$ cat config.mk
export PLATFORM = ihp-sg13g2
export DESIGN_NAME = compress_code_packer
export DESIGN_NICKNAME = d
export VERILOG_FILES = /design/src/rtl/compress_code_packer.sv
export SDC_FILE = /design/constraint.sdc
export NUM_CORES = 1
export LEC_CHECK = 0
export ABC_AREA = 1
export BUFFER_PORTS_ARGS = -buffer_cell sg13g2_buf_4
export CAP_MARGIN = 20
export CORE_AREA = 18 18 185 146
export CTS_BUF_LIST = sg13g2_buf_16
export DETAILED_ROUTE_END_ITERATION = 6
export DIE_AREA = 0 0 203 164
export GPL_ROUTABILITY_DRIVEN = 0
export PLACE_DENSITY = 0.87
export SKIP_CTS_REPAIR_TIMING = 1
export SLEW_MARGIN = 20
export SYNTH_ARGS = -nofsm -noshare
export SYNTH_HDL_FRONTEND = slang
export SYNTH_SLANG_ARGS = --single-unit
$ cat constraint.sdc
create_clock -name clk -period 5 [get_ports clk]
set_input_delay 0.5 -clock clk [delete_from_list [all_inputs] [get_ports clk]]
set_output_delay 0.5 -clock clk [all_outputs]
set_load 0.05 [all_outputs]
$ cat src/rtl/compress_code_packer.sv
// compress_code_packer: packs right-aligned variable-length codes MSB-first into OUT_WIDTH-bit words with flush; define CODE_PACKER_STATS_EN for stat counters
module compress_code_packer #(
  parameter int OUT_WIDTH = 32,
  parameter int MAX_CODE  = 34,
  parameter int LEN_W     = 6
) (
  input  logic                 clk,
  input  logic                 rst,
  input  logic [MAX_CODE-1:0]  code_i,
  input  logic [LEN_W-1:0]     code_len_i,
  input  logic                 in_valid_i,
  output logic                 in_ready_o,
  input  logic                 flush_i,
  output logic [OUT_WIDTH-1:0] out_data_o,
  output logic                 out_valid_o,
  input  logic                 out_ready_i,
  output logic                 out_last_o,
  output logic                 flush_done_o
`ifdef CODE_PACKER_STATS_EN
  ,
  output logic [31:0]          stat_codes_o,
  output logic [31:0]          stat_bits_o,
  output logic [31:0]          stat_words_o
`endif
);
  localparam int BUF_W = OUT_WIDTH + MAX_CODE;
  localparam int FW = $clog2(BUF_W + OUT_WIDTH);
  localparam logic [FW-1:0] OW = FW'(OUT_WIDTH);
  typedef enum logic [1:0] {RUN, FLUSH, DONE} state_t;
  state_t r_state, w_state_nxt;
  logic [BUF_W-1:0] r_buf, w_buf_nxt, w_shift, w_code;
  logic [FW-1:0] r_fill, w_fill_nxt, w_fill_sh;
  logic [LEN_W-1:0] w_len;
  logic r_valid, r_last, r_done, w_accept, w_emit;
  assign w_len = (code_len_i > LEN_W'(MAX_CODE)) ? LEN_W'(MAX_CODE) : code_len_i;
  assign in_ready_o = (r_state == RUN) && ((r_fill < OW) || (out_ready_i && r_fill < FW'(2 * OUT_WIDTH)));
  assign w_accept = in_valid_i && in_ready_o;
  assign w_emit = r_valid && out_ready_i;
  assign w_shift = w_emit ? r_buf << OUT_WIDTH : r_buf;
  assign w_fill_sh = w_emit ? r_fill - OW : r_fill;
  assign w_code = (BUF_W'(code_i) & ((BUF_W'(1) << w_len) - BUF_W'(1))) << (FW'(BUF_W) - FW'(w_len) - w_fill_sh);
  assign out_data_o = r_buf[BUF_W-1 -: OUT_WIDTH];
  assign out_valid_o = r_valid;
  assign out_last_o = r_last;
  assign flush_done_o = r_done;
  // next buffer, fill and state: the emit shift happens first, then the new code lands behind it
  always_comb begin
    w_state_nxt = r_state;
    w_buf_nxt = r_buf;
    w_fill_nxt = r_fill;
    if (r_state == RUN) begin
      w_buf_nxt = w_accept ? (w_shift | w_code) : w_shift;
      w_fill_nxt = w_fill_sh + (w_accept ? FW'(w_len) : '0);
      w_state_nxt = flush_i ? FLUSH : RUN;
    end else if (r_state == FLUSH) begin
      w_buf_nxt = (r_fill == '0 || (w_emit && r_last)) ? '0 : w_shift;
      w_fill_nxt = (r_fill == '0 || (w_emit && r_last)) ? '0 : w_fill_sh;
      w_state_nxt = (r_fill == '0 || (w_emit && r_last)) ? DONE : FLUSH;
    end else begin
      w_buf_nxt = '0;
      w_fill_nxt = '0;
      w_state_nxt = RUN;
    end
  end
  // state registers; handshake flags are registered from the next-state values
  always_ff @(posedge clk) begin
    if (rst) begin
      r_state <= RUN;
      r_buf <= '0;
      r_fill <= '0;
      r_valid <= 1'b0;
      r_last <= 1'b0;
      r_done <= 1'b0;
    end else begin
      r_state <= w_state_nxt;
      r_buf <= w_buf_nxt;
      r_fill <= w_fill_nxt;
      r_valid <= (w_state_nxt == RUN) ? (w_fill_nxt >= OW) : (w_state_nxt == FLUSH && w_fill_nxt != '0);
      r_last <= (w_state_nxt == FLUSH) && (w_fill_nxt != '0) && (w_fill_nxt <= OW);
      r_done <= (w_state_nxt == DONE);
    end
  end
  assert property (@(posedge clk) disable iff (rst) in_valid_i |-> code_len_i <= LEN_W'(MAX_CODE));
`ifdef CODE_PACKER_STATS_EN
  logic [31:0] r_codes, r_bits, r_words;
  assign stat_codes_o = r_codes;
  assign stat_bits_o = r_bits;
  assign stat_words_o = r_words;
  // throughput counters survive flushes and wrap naturally
  always_ff @(posedge clk) begin
    if (rst) begin
      r_codes <= '0;
      r_bits <= '0;
      r_words <= '0;
    end else begin
      r_codes <= r_codes + 32'(w_accept && w_len != '0);
      r_bits <= r_bits + (w_accept ? 32'(w_len) : 32'd0);
      r_words <= r_words + 32'(w_emit);
    end
  end
`endif
endmodule
# == Word-level counts from Yosys, hierarchy flattened ==
# Cells that the tools add are included.
# classes
order_cmp,5
addsub,5
reduce_logical,13
shifts,2
n_bitwise,2
eq_ne,3
mux,16
# op_table
op,n
two-way mux 66 bit,5
AND 34 x 66 -> 66 bit,1
bitwise OR 66 bit,1
left shift 1 x 6 -> 66 bit (first input constant),1
left shift 66 x 7 -> 66 bit,1
subtractor 66 x 1 -> 66 bit (second input constant),1
two-way mux 7 bit,4
two-way mux 6 bit,2
adder 7 x 6 -> 7 bit,1
greater-or-equal comparator 7 x 6 -> 1 bit (second input constant),1
<= comparator 7 x 6 -> 1 bit (second input constant),1
logical AND 1 bit,7
logical NOT 7 bit,1
< comparator 7 x 6 -> 1 bit (second input constant),1
< comparator 7 bit (second input constant),1
nonzero test 7 bit,1
subtractor 7 x 6 -> 7 bit (first input constant),1
subtractor 7 x 6 -> 7 bit (second input constant),1
subtractor 7 bit,1
greater-than comparator 6 bit (second input constant),1
two-way mux 2 bit,3
equality test 2 x 1 -> 1 bit (second input constant),2
logical NOT 2 bit,2
equality test 2 bit (second input constant),1
2 further kinds,4
# totals
regBits,78

# == Depth between registers and ports, before layout ==
# Gate-level depths: netlist (run 1).
# depth
ltp_word,11
ltp_mapped,24
mapped_depth_nobuf,23

# == Least setup slack after synthesis (run 1) ==
# No wires, ideal clock.
# synth_timing
path_kind,input to register
start,input port out_ready_i
end,"register r_valid, in the netlist out_valid_o"
arrival_time_ps,2375
required_ps,4882
slack_ps,2508
setup_time_ps,118
path_stages,18
path_buffers,1
cell_sequence,nor2_1 > nor3_1 > nand2_1 > buf_2 > nor2_1 > nand2_1 > nand2_1 > nand2_1 > nand2_1 > nand2_1 > a21o_1 > o21ai_1 > nand2_1 > nand2_1 > xnor2_1 > o21ai_1 > and2_1 > nand2b_1
# synth_between
elab_chain_cells,10
elab_cells_between_ends,22
cone_classes,1 x add/sub; 1 x order compare; 1 x eq/ne; 9 x mux; 10 x reduce/logical
# synth_lines
element,line,rtl
start: declaration,16,"input logic out_ready_i,"
logical AND 1 bit (*),36,assign in_ready_o = (r_state == RUN) && ((r_fill < OW) || (out_ready_i && r_fill < FW'(2 * OUT_WIDTH)));
logical OR 1 bit (*),36,
logical AND 1 bit (*),36,
via in_ready_o,12,"output logic in_ready_o,"
logical AND 1 bit (*),37,assign w_accept = in_valid_i && in_ready_o;
two-way mux 6 bit (*),53,w_fill_nxt = w_fill_sh + (w_accept ? FW'(w_len) : '0);
adder 7 x 6 -> 7 bit (*),53,
two-way mux 7 bit (*),51,if (r_state == RUN) begin
branches (longest 2 deep; another with greater-or-equal comparator 7 x 6 -> 1 bit),n/a,
two-way mux 1 bit (*),78,r_valid <= (w_state_nxt == RUN) ? (w_fill_nxt >= OW) : (w_state_nxt == FLUSH && w_fill_nxt != '0);
end signal: assignment,78,
end: declaration,34,"logic r_valid, r_last, r_done, w_accept, w_emit;"
# Mark *: on every way through the listed nets, which the timed path passes.
# A chain may end at the register's enable or synchronous reset.

# == Worst setup path in the final report (run 1) ==
# layout_timing
start,input port code_len_i[5]
end,register r_buf[10]
# layout_between
elab_chain_cells,9
elab_cells_between_ends,11
cone_classes,3 x add/sub; 1 x order compare; 2 x shift; 3 x mux; 2 x bitwise
# layout_lines
element,line,rtl
start: declaration,10,"input logic [LEN_W-1:0] code_len_i,"
greater-than comparator 6 bit,35,assign w_len = (code_len_i > LEN_W'(MAX_CODE)) ? LEN_W'(MAX_CODE) : code_len_i;
two-way mux 6 bit (*),35,
left shift 1 x 6 -> 66 bit,41,assign w_code = (BUF_W'(code_i) & ((BUF_W'(1) << w_len) - BUF_W'(1))) << (FW'(BUF_W) - FW'(w_len) - w_fill_sh) ...
subtractor 66 x 1 -> 66 bit,41,
AND 34 x 66 -> 66 bit,41,
left shift 66 x 7 -> 66 bit (*),41,
bitwise OR 66 bit (*),52,w_buf_nxt = w_accept ? (w_shift | w_code) : w_shift;
two-way mux 66 bit (*),52,
two-way mux 66 bit (*),51,
end signal: assignment,76,r_buf <= w_buf_nxt;
end: declaration,31,"logic [BUF_W-1:0] r_buf, w_buf_nxt, w_shift, w_code;"
# Every way passes the cells marked *; elsewhere a longest branch is shown, timed or not.

==> out/metrics.csv, run 1 <==
metric,value,unit
clkSinkCount,77,
cpLargestDelayFamily,buffers and inverters,
fp-row-count,33,
syn2layout_area_growth,16.76,%
skew,0.02021,ns
worstHoldPathType,flop to flop,
final_util,77.15,%
core_region_area,20780,um2
dr_wl_metal4,1.588,mm
avgSynthCellArea,11.08,um2
crit_slowest_cell,nor2_2,
grt_max_degree,17,
netlist_instances,1239,
critical_path_required,5.07,ns
finalHoldViolations,0,
worst_pin_slew,0.2745,ns
io_buffers,80,
num_antenna_cells,0,
clkTransAtPathRegs,0.02,ns
numCtsBuffers,17,
clk_latency,0.22,ns
rsz0062_at_grt,false,
routed_wl,33.59,mm
cts_root_buffer,buf_16,
ir_worst_vdd,7.638,mV
worstSetupEndpointType,flop,
wl_metal3,16.01,mm
fin_cells,1412,
yosysTopAreaCell,dfrbpq_1,
violations,fanout limit,
whs,0.3070,ns
htree_num_levels,4,
grtUsageTotal,13.72,%
status,"complete, but fails checks",
fanout_violations,1,
cp.arrival,3.06,ns
grt_pass1_vias,8598,
slew_viol_final,0,
wl_metal2,15.68,mm
slew_headroom,89.05,%
firstDrtPassIters,5,
period_needed,2.981,ns
start_util,66.08,%
cts_tree,done,
slowest_delay,0.20,ns
grt_pass1_wl,53.66,mm
crit_path_cell_trace,"buf_4, buf_1, nor2_2, inv_1, nor2_1, nor2_1, xnor2_1, a21oi_2, nand2b_1, o21ai_1, nand2_2, nand2_2, xnor2_1, inv_2, nor2_2, inv_8, nor2_2, buf_1, buf_1, buf_1, nand2b_1, a21oi_1",
fin_nets,1456,
wl_per_cell,23.79,um
fmax,335.4,MHz
leakagePower,383.5,nW
total_power,0.003713,W
ys_seq_area_share,27.48,%
yosys_warnings,1,
final_common_cell,nand3_1,
io_pins,81,
num_vias,8804,
synth_area_leaders,"dfrbpq_1, nand3_1, nand2_1, a21oi_1, buf_1",
drive_gt1_share,8.569,%
min_period_over_period,59.62,%
max_cap_violations,0,
dpl.hpwl,28.04,mm
detail-route-antenna-nets,0,
path_class,input pin to flop,
avgViaCountPerCell,6.235,
synthesis.area,13730,um2
ys_types,32,
most-common-layout-cells,"nand3_1, nand2_1, a21oi_1",
finalSetupTns,0,ns
startpoint_type,input pin,
setup_viol,0,
drc,0,
pwr_density_cell,231.6,nW/um2
worst-path-max-fanout,8,
die_area,33290,um2
path_buf_inv,8,
die_x,203,um
critPathMostFrequentCell,buf_1,
die_h,164,um
gr-total-overflow,0,
dp.cells,1392,
tap_cells,0,
cts_buffer_depth,2,
yosys_register_bits,77,
dr.first_iter.drc_count,647,
antenna_found_initial,0,
synth_top_area_share,27.48,%
-- metrics by stage --
step                worst slack (ns)  area [um2]
floorplan                      2.508       14280
global placement               2.092       15240
detailed placement             1.936       15240
CTS                            2.159       16030
global route                   1.866       16030
finish                         2.019       16030
-- layer usage --
layer / vias up / part of all wire [%] / global-route usage [%]
Metal1: 4458 / - / -
Metal2: 3976 / 47 / 32.80
Metal3: 350 / 48 / 22.97
Metal4: 20 / 4.7 / 0.09673
Metal5: - / 0.93 / 0.2284
-- worst paths after layout --
check	start	endpoint	slack (ns)	depth (start not counted)
hold / removal	r_buf[3]$_SDFF_PP0_	r_buf[3]$_SDFF_PP0_	0.31	2
setup / recovery	code_len_i[5]	r_buf[10]$_SDFF_PP0_	2.02	22
setup reg to reg	r_fill[1]$_SDFF_PP0_	r_buf[10]$_SDFF_PP0_	2.54	19
hold reg to reg	r_buf[3]$_SDFF_PP0_	r_buf[3]$_SDFF_PP0_	0.31	2
-- flip-flops by register name, indices dropped and copies added (netlist names) --
register	flops
r_fill	7
r_buf	66
out_last_o	1
r_state	1
flush_done_o	1
out_valid_o	1
-- cells by family after synthesis --
| logic type | after synthesis | share of synthesized area, % |
|---|---|---|
| other | 1 | 0.05286 |
| buffers and inverters | 181 | 10.11 |
| and+or+nand+nor | 771 | 47.44 |
| xor gates and xnor gates | 13 | 1.374 |
| muxes | 2 | 0.2643 |
| AOI/OAI and AO/OA | 194 | 13.28 |
| DFF | 77 | 27.48 |
-- tightest hold or removal path, stage by stage, from the launching register on --
cell      delay (ns)
dfrbpq_1        0.17
nand3_1         0.04
a21oi_1         0.05
-- Yosys cell counts, drive strengths merged --
library cell  number
a22oi              6
nor3              11
nor2              81
mux2               2
nand3b             3
and3               1
xnor2              8
dfrbpq            77
nand4             14
a21o              10
nand2b            59
nor2b             44
inv               68
o21ai             34
nand2            246
xor2               5
nor4               4
nand3            295
tiehi              1
and2              13
buf              113
a21oi            144
-- area by class of cell --
cell class                 instances  area [um2]
tie                               77       558.8
sequential                        77        3772
inverter                          68       390.1
fill                             999        4746
clock buffer                      17       771.1
multi-input combinational        980        8562
timing repair buffer             190        1960
clock inverter                     3       16.33
-- power breakdown --
part	total (W)	switching (W)	internal [W]
Sequential	0.00106	0.0000459	0.00101
Clock	0.000695	0.000204	0.000491
Combinational	0.00196	0.00132	0.000639
Note: power is estimated with default switching activity, not from simulation.
==> inputs of run 2 (changes only) <==
- CORE_AREA: 18 18 185 146 -> 18 18 191 151
- DIE_AREA: 0 0 203 164 -> 0 0 209 169
- PLACE_DENSITY: 0.87 -> 0.82
- clock period: 5 -> 2.9 ns (I/O delays scaled with it)
==> out/metrics.csv, run 2 (same netlist as run 1, synthesis figures left out) <==
metric,value,unit,change
most-common-layout-cells,"nand3_1, nand2_1, a21oi_1",,
num_antenna_cells,0,,unchanged
syn2layout_area_growth,17.69,%,
clkTransAtPathRegs,0.02,ns,about the same
p_sw_share,42.38,%,+0.10 points
clk_latency,0.22,ns,about the same
grt_max_degree,17,,unchanged
setup_viol,0,,unchanged
cts_tree,done,,
internal_power,0.003737,W,+74%
period_needed,2.559,ns,
die_x,209,um,+3.0%
fanout_violations,1,,unchanged
worst-path-max-fanout,8,,unchanged
slew_headroom,86.27,%,-2.8 points
path_class,input pin to flop,,
fin_cells,1426,,+0.99%
drc,0,,unchanged
core_region_area,22150,um2,+6.6%
setup_ws,0.3414,ns,-1.677 ns
finalHoldViolations,0,,unchanged
drive_gt1_share,8.976,%,+0.41 points
avgViaCountPerCell,6.241,,about the same
worstHoldPathType,input pin to flop,,
slew_viol_final,0,,unchanged
rsz0062_at_grt,false,,
cts_buffer_depth,2,,unchanged
grt_pass1_wl,54.97,mm,+2.4%
dpl.hpwl,28.83,mm,+2.8%
die_area,35320,um2,+6.1%
fp-row-count,34,,+3.0%
cts_root_buffer,buf_16,,
detail-route-antenna-nets,0,,unchanged
highest_layer,Metal5,,
die_h,169,um,+3.0%
io_pins,81,,unchanged
num_vias,8899,,+1.1%
fin_nets,1470,,+0.96%
min_period_over_period,88.23,%,
worstSetupEndpointType,flop,,
final_common_cell,nand3_1,,
ir_worst_vdd,8.977,mV,+18%
wl_metal2,16.09,mm,+2.6%
max_cap_violations,0,,unchanged
violations,fanout limit,,
whs,0.2254,ns,-0.08164 ns
combPwrFrac,53.3,%,+0.5 points
grt_pass1_vias,8744,,+1.7%
pwr-share-clk,18.5,%,-0.2 points
firstDrtPassIters,5,,unchanged
numCtsBuffers,17,,unchanged
worst_pin_slew,0.3442,ns,+0.06963 ns
grtUsageTotal,13.09,%,-0.63 points
start_util,61.99,%,-4.1 points
pwr_density_cell,401.4,nW/um2,+73%
skew,0.01341,ns,-0.006800 ns
regMostFlops,r_buf,,
dr.first_iter.drc_count,678,,+4.8%
fmax,390.8,MHz,
cp.arrival,2.64,ns,-0.42 ns
io_buffers,80,,unchanged
wl_metal3,16.36,mm,+2.2%
clkSinkCount,77,,unchanged
status,"complete, but fails checks",,
dp.cells,1406,,+1.0%
pre_cts_ws,0.1923,ns,-1.744 ns
startpoint_type,input pin,,
routed_wl,34.46,mm,+2.6%
largest_reg_flops,66,,unchanged
leakagePower,455.8,nW,+19%
wl_per_cell,24.17,um,+1.6%
finalSetupTns,0,ns,unchanged
dr_wl_metal4,1.815,mm,+14%
p_sw,0.002749,W,+75%
gr-total-overflow,0,,unchanged
fill_cells,1149,,+15%
top_regs,"r_buf x66, r_fill x7",,
antenna_found_initial,0,,unchanged
tap_cells,0,,unchanged
seqPwrFrac,28.2,%,-0.3 points
critical_path_required,2.98,ns,-2.09 ns
htree_num_levels,4,,unchanged
run 2: cell count changes in the layout (fill, tap and decap cells not counted), sizes merged:
cell,change
buf,+14
run 2: path summary, 6_finish.rpt:
check / startpoint / endpoint / slack, ns / cells past startpoint
setup / recovery: code_len_i[4] / r_buf[18]$_SDFF_PP0_ / 0.34 / 22
hold / removal: rst / r_fill[0]$_SDFF_PP0_ / 0.23 / 2
setup reg to reg: flush_done_o$_SDFF_PP0_ / out_valid_o$_SDFF_PP0_ / 0.42 / 19
hold reg to reg: r_buf[30]$_SDFF_PP0_ / r_buf[30]$_SDFF_PP0_ / 0.31 / 2
run 2: stage by stage:
step	util, %	instance area [um2]	power (W)
2_1_floorplan	-	14280	0.004262
3_3_place_gp	69.41	15370	0.005122
3_5_place_dp	69.41	15370	0.005174
4_1_cts	72.96	16160	0.006398
5_1_grt	72.96	16160	0.006846
6_report	72.96	16160	0.006487
run 2: layout make-up:
class | instances | area [um2] | share of cell area [%]
repair buffers | 204 | 2088 | 12.92
clock inverters | 3 | 16.33 | 0.1011
tie cells | 77 | 558.8 | 3.458
flip-flops and latches | 77 | 3772 | 23.34
inverters | 68 | 390.1 | 2.414
multi-input cells | 980 | 8562 | 52.99
clock buffers | 17 | 771.1 | 4.772
run 2: metal layers:
layer / vias up / GRT usage [%]
Metal4: 16 / 0.2162
Metal2: 3994 / 31.10
Metal5: - / 0.1845
Metal1: 4479 / -
Metal3: 410 / 21.96
run 2: worst max-delay path, cell delays in order:
cell	delay (ns)
buf_4	0.07
nor2_1	0.14
nand2_2	0.10
nand2_2	0.05
nand2_2	0.08
xnor2_1	0.21
a21oi_2	0.12
nor2_2	0.09
a21oi_2	0.07
nand2b_1	0.11
o21ai_1	0.09
nand2_2	0.08
nand2_2	0.04
xnor2_1	0.12
inv_2	0.07
nor2_2	0.21
inv_8	0.05
nor2_2	0.16
buf_8	0.13
buf_1	0.15
nand3_1	0.10
a21oi_1	0.08
run 2: power by group through the flow:
stage	clock network, W	logic (W)	registers, W
global placement	0	0.00329	0.00184
finish	0.00120	0.00346	0.00183
CTS	0.00121	0.00336	0.00183
detailed placement	0	0.00333	0.00184
global route	0.00125	0.00375	0.00184
floorplan	0	0.00244	0.00183
==> inputs of run 3 (changes only) <==
- CORE_AREA: 18 18 191 151 -> 18 18 200 158
- CTS_CLUSTER_SIZE: not set -> 4
- DIE_AREA: 0 0 209 169 -> 0 0 218 176
- PLACE_DENSITY: 0.82 -> 0.78
- clock period: 2.9 -> 2.05 ns (I/O delays scaled with it)
==> out/metrics.csv, run 3 (same netlist as run 1, synthesis figures left out) <==
metric,value,unit,change
status,"complete, but fails checks",,
violations,"fanout limit, setup timing",,
num_antenna_cells,0,,unchanged
antenna_found_initial,0,,unchanged
grt_pass1_wl,62.55,mm,+14%
largest_reg_flops,66,,unchanged
ir_worst_vdd,47.63,mV,+430%
worstSetupEndpointType,flop,,
worst_pin_slew,0.2122,ns,-0.1320 ns
die_x,218,um,+4.3%
worstHoldPathType,input pin to flop,,
fanout_violations,1,,unchanged
gr-total-overflow,0,,unchanged
finalHoldViolations,0,,unchanged
setup_ws,-0.08140,ns,-0.4228 ns
ff2ff_setup_slack,0.07,ns,-0.35 ns
clkSinkCount,77,,unchanged
detail-route-antenna-nets,0,,unchanged
dpl-instance-area,17610,um2,+15%
regMostFlops,r_buf,,
total_power,0.01098,W,+69%
final_common_cell,buf_1,,
r2r_start,r_fill[1]$_SDFF_PP0_,,
max_cap_violations,0,,unchanged
dr.first_iter.drc_count,886,,+31%
min_period_over_period,104.0,%,
numCtsBuffers,17,,unchanged
most-common-layout-cells,"buf_1, nand3_1, nand2_1",,
fin_nets,1751,,+19%
syn2layout_area_growth,41.43,%,
min_path_cells,2,,unchanged
skew,0.01369,ns,+0.0002854 ns
min_to,r_buf[65]$_SDFF_PP0_,,
num_vias,10330,,+16%
pwr_density_cell,565.7,nW/um2,+41%
avgViaCountPerCell,6.009,,-3.7%
fp-row-count,36,,+5.9%
die_area,38370,um2,+8.6%
slew_viol_final,0,,unchanged
leakagePower,471.6,nW,+3.5%
clk_latency,0.23,ns,about the same
slew_headroom,91.54,%,+5.3 points
core_region_area,24690,um2,+11%
fmax,469.2,MHz,
drive_gt1_share,18.15,%,+9.2 points
cts_tree,done,,
start_util,55.61,%,-6.4 points
period_needed,2.131,ns,
tap_cells,0,,unchanged
reg2reg_to,r_buf[64]$_SDFF_PP0_,,
critical_path_required,2.14,ns,-0.84 ns
cts_buffer_depth,2,,unchanged
final_area,19420,um2,+20%
top_regs,"r_buf x66, r_fill x7",,
reg2regPathDepth,15,,-4
worst-path-max-fanout,7,,-1
pre_cts_ws,-0.3829,ns,-0.5752 ns
grt_max_degree,17,,unchanged
grt_pass1_vias,9717,,+11%
hold_path_startpoint,rst,,
io_buffers,80,,unchanged
dpl.hpwl,32.93,mm,+14%
rsz0062_at_grt,true,,
drc,0,,unchanged
htree_num_levels,4,,unchanged
grtUsageTotal,13.86,%,+0.76 points
routed_wl,41.09,mm,+19%
setup_viol,17,,+17
startpoint_type,input pin,,
die_h,176,um,+4.1%
cts_root_buffer,buf_16,,
finalSetupTns,-0.5719,ns,-0.5719 ns
cp.arrival,2.22,ns,-0.42 ns
whs,0.1557,ns,-0.06972 ns
path_class,input pin to flop,,
firstDrtPassIters,5,,unchanged
io_pins,81,,unchanged
wl_per_cell,23.91,um,-1.1%
clkTransAtPathRegs,0.03,ns,about the same
-- run 3: changes by cell type in the layout (fill, tap and decap cells not counted), moves of 8 or more --
cell     before  now
buf_1       117  302
nand2_2       5   49
a21oi_2       3   24
inv_1        66   74
a21oi_1     141  120
nor2_2        8   16
nand2_1     241  197
nor2_1       73   65
buf_8         1   30
buf_4        80   94
buf_2         6   56
-- run 3: critical path, cell delays in order --
cell and delay [ns]:
buf_16 0.06, nor2_2 0.10, a21oi_2 0.13, buf_8 0.10, nor3_2 0.14, nand3_1 0.19
nand3_1 0.11, nand2_2 0.14, buf_1 0.10, nand3_1 0.06, nand2_1 0.07, buf_1 0.07
nand3_1 0.05, nand3_1 0.14, nand3_1 0.12, nand3_1 0.18, nand3_1 0.09, nand2b_1 0.06
nand2_1 0.05, a21oi_2 0.06
-- run 3: how the worst max path moves through the flow --
| stage | from | depth (start not counted) | slack (ns) | to |
|---|---|---|---|---|
| 6_report | code_len_i[3] | 20 | -0.08 | r_buf[55]$_SDFF_PP0_ |
| 5_1_grt | code_len_i[3] | 20 | -0.14 | r_buf[52]$_SDFF_PP0_ |
| 3_3_place_gp | code_len_i[4] | 20 | -0.14 | r_buf[59]$_SDFF_PP0_ |
| 3_5_place_dp | code_len_i[4] | 21 | -0.38 | r_buf[59]$_SDFF_PP0_ |
| 2_1_floorplan | code_len_i[2] | 22 | -0.03 | r_buf[13]$_SDFF_PP0_ |
| 4_1_cts | code_len_i[4] | 21 | -0.17 | r_buf[59]$_SDFF_PP0_ |
-- run 3: through the flow --
| step | utilization [%] | instances |
|---|---|---|
| floorplan | - | 1315 |
| global placement | 71.11 | 1634 |
| detailed placement | 71.31 | 1641 |
| CTS | 74.76 | 1673 |
| global route | 78.64 | 1719 |
| finish | 78.64 | 1719 |
-- run 3: layout make-up --
cell class | instances | area, um2
sequential | 77 | 3774
fill | 1147 | 5273
timing repair buffer | 485 | 4908
clock buffer | 17 | 771.1
tie | 77 | 558.8
clock inverter | 15 | 81.65
multi-input combinational | 980 | 8927
inverter | 68 | 397.4
-- run 3: routing by layer --
metal | vias up | track usage [%] | routed length (um)
Metal1 | 5081 | - | -
Metal2 | 4647 | 33.22 | 19100
Metal3 | 578 | 23.14 | 18860
Metal4 | 23 | 0.2448 | 3014
Metal5 | - | 0 | 124
-- run 3: where the power goes --
part | total, W | switching [W] | internal, W
Sequential | 0.00259 | 0.000121 | 0.00247
Combinational | 0.00665 | 0.00388 | 0.00277
Clock | 0.00174 | 0.000528 | 0.00122
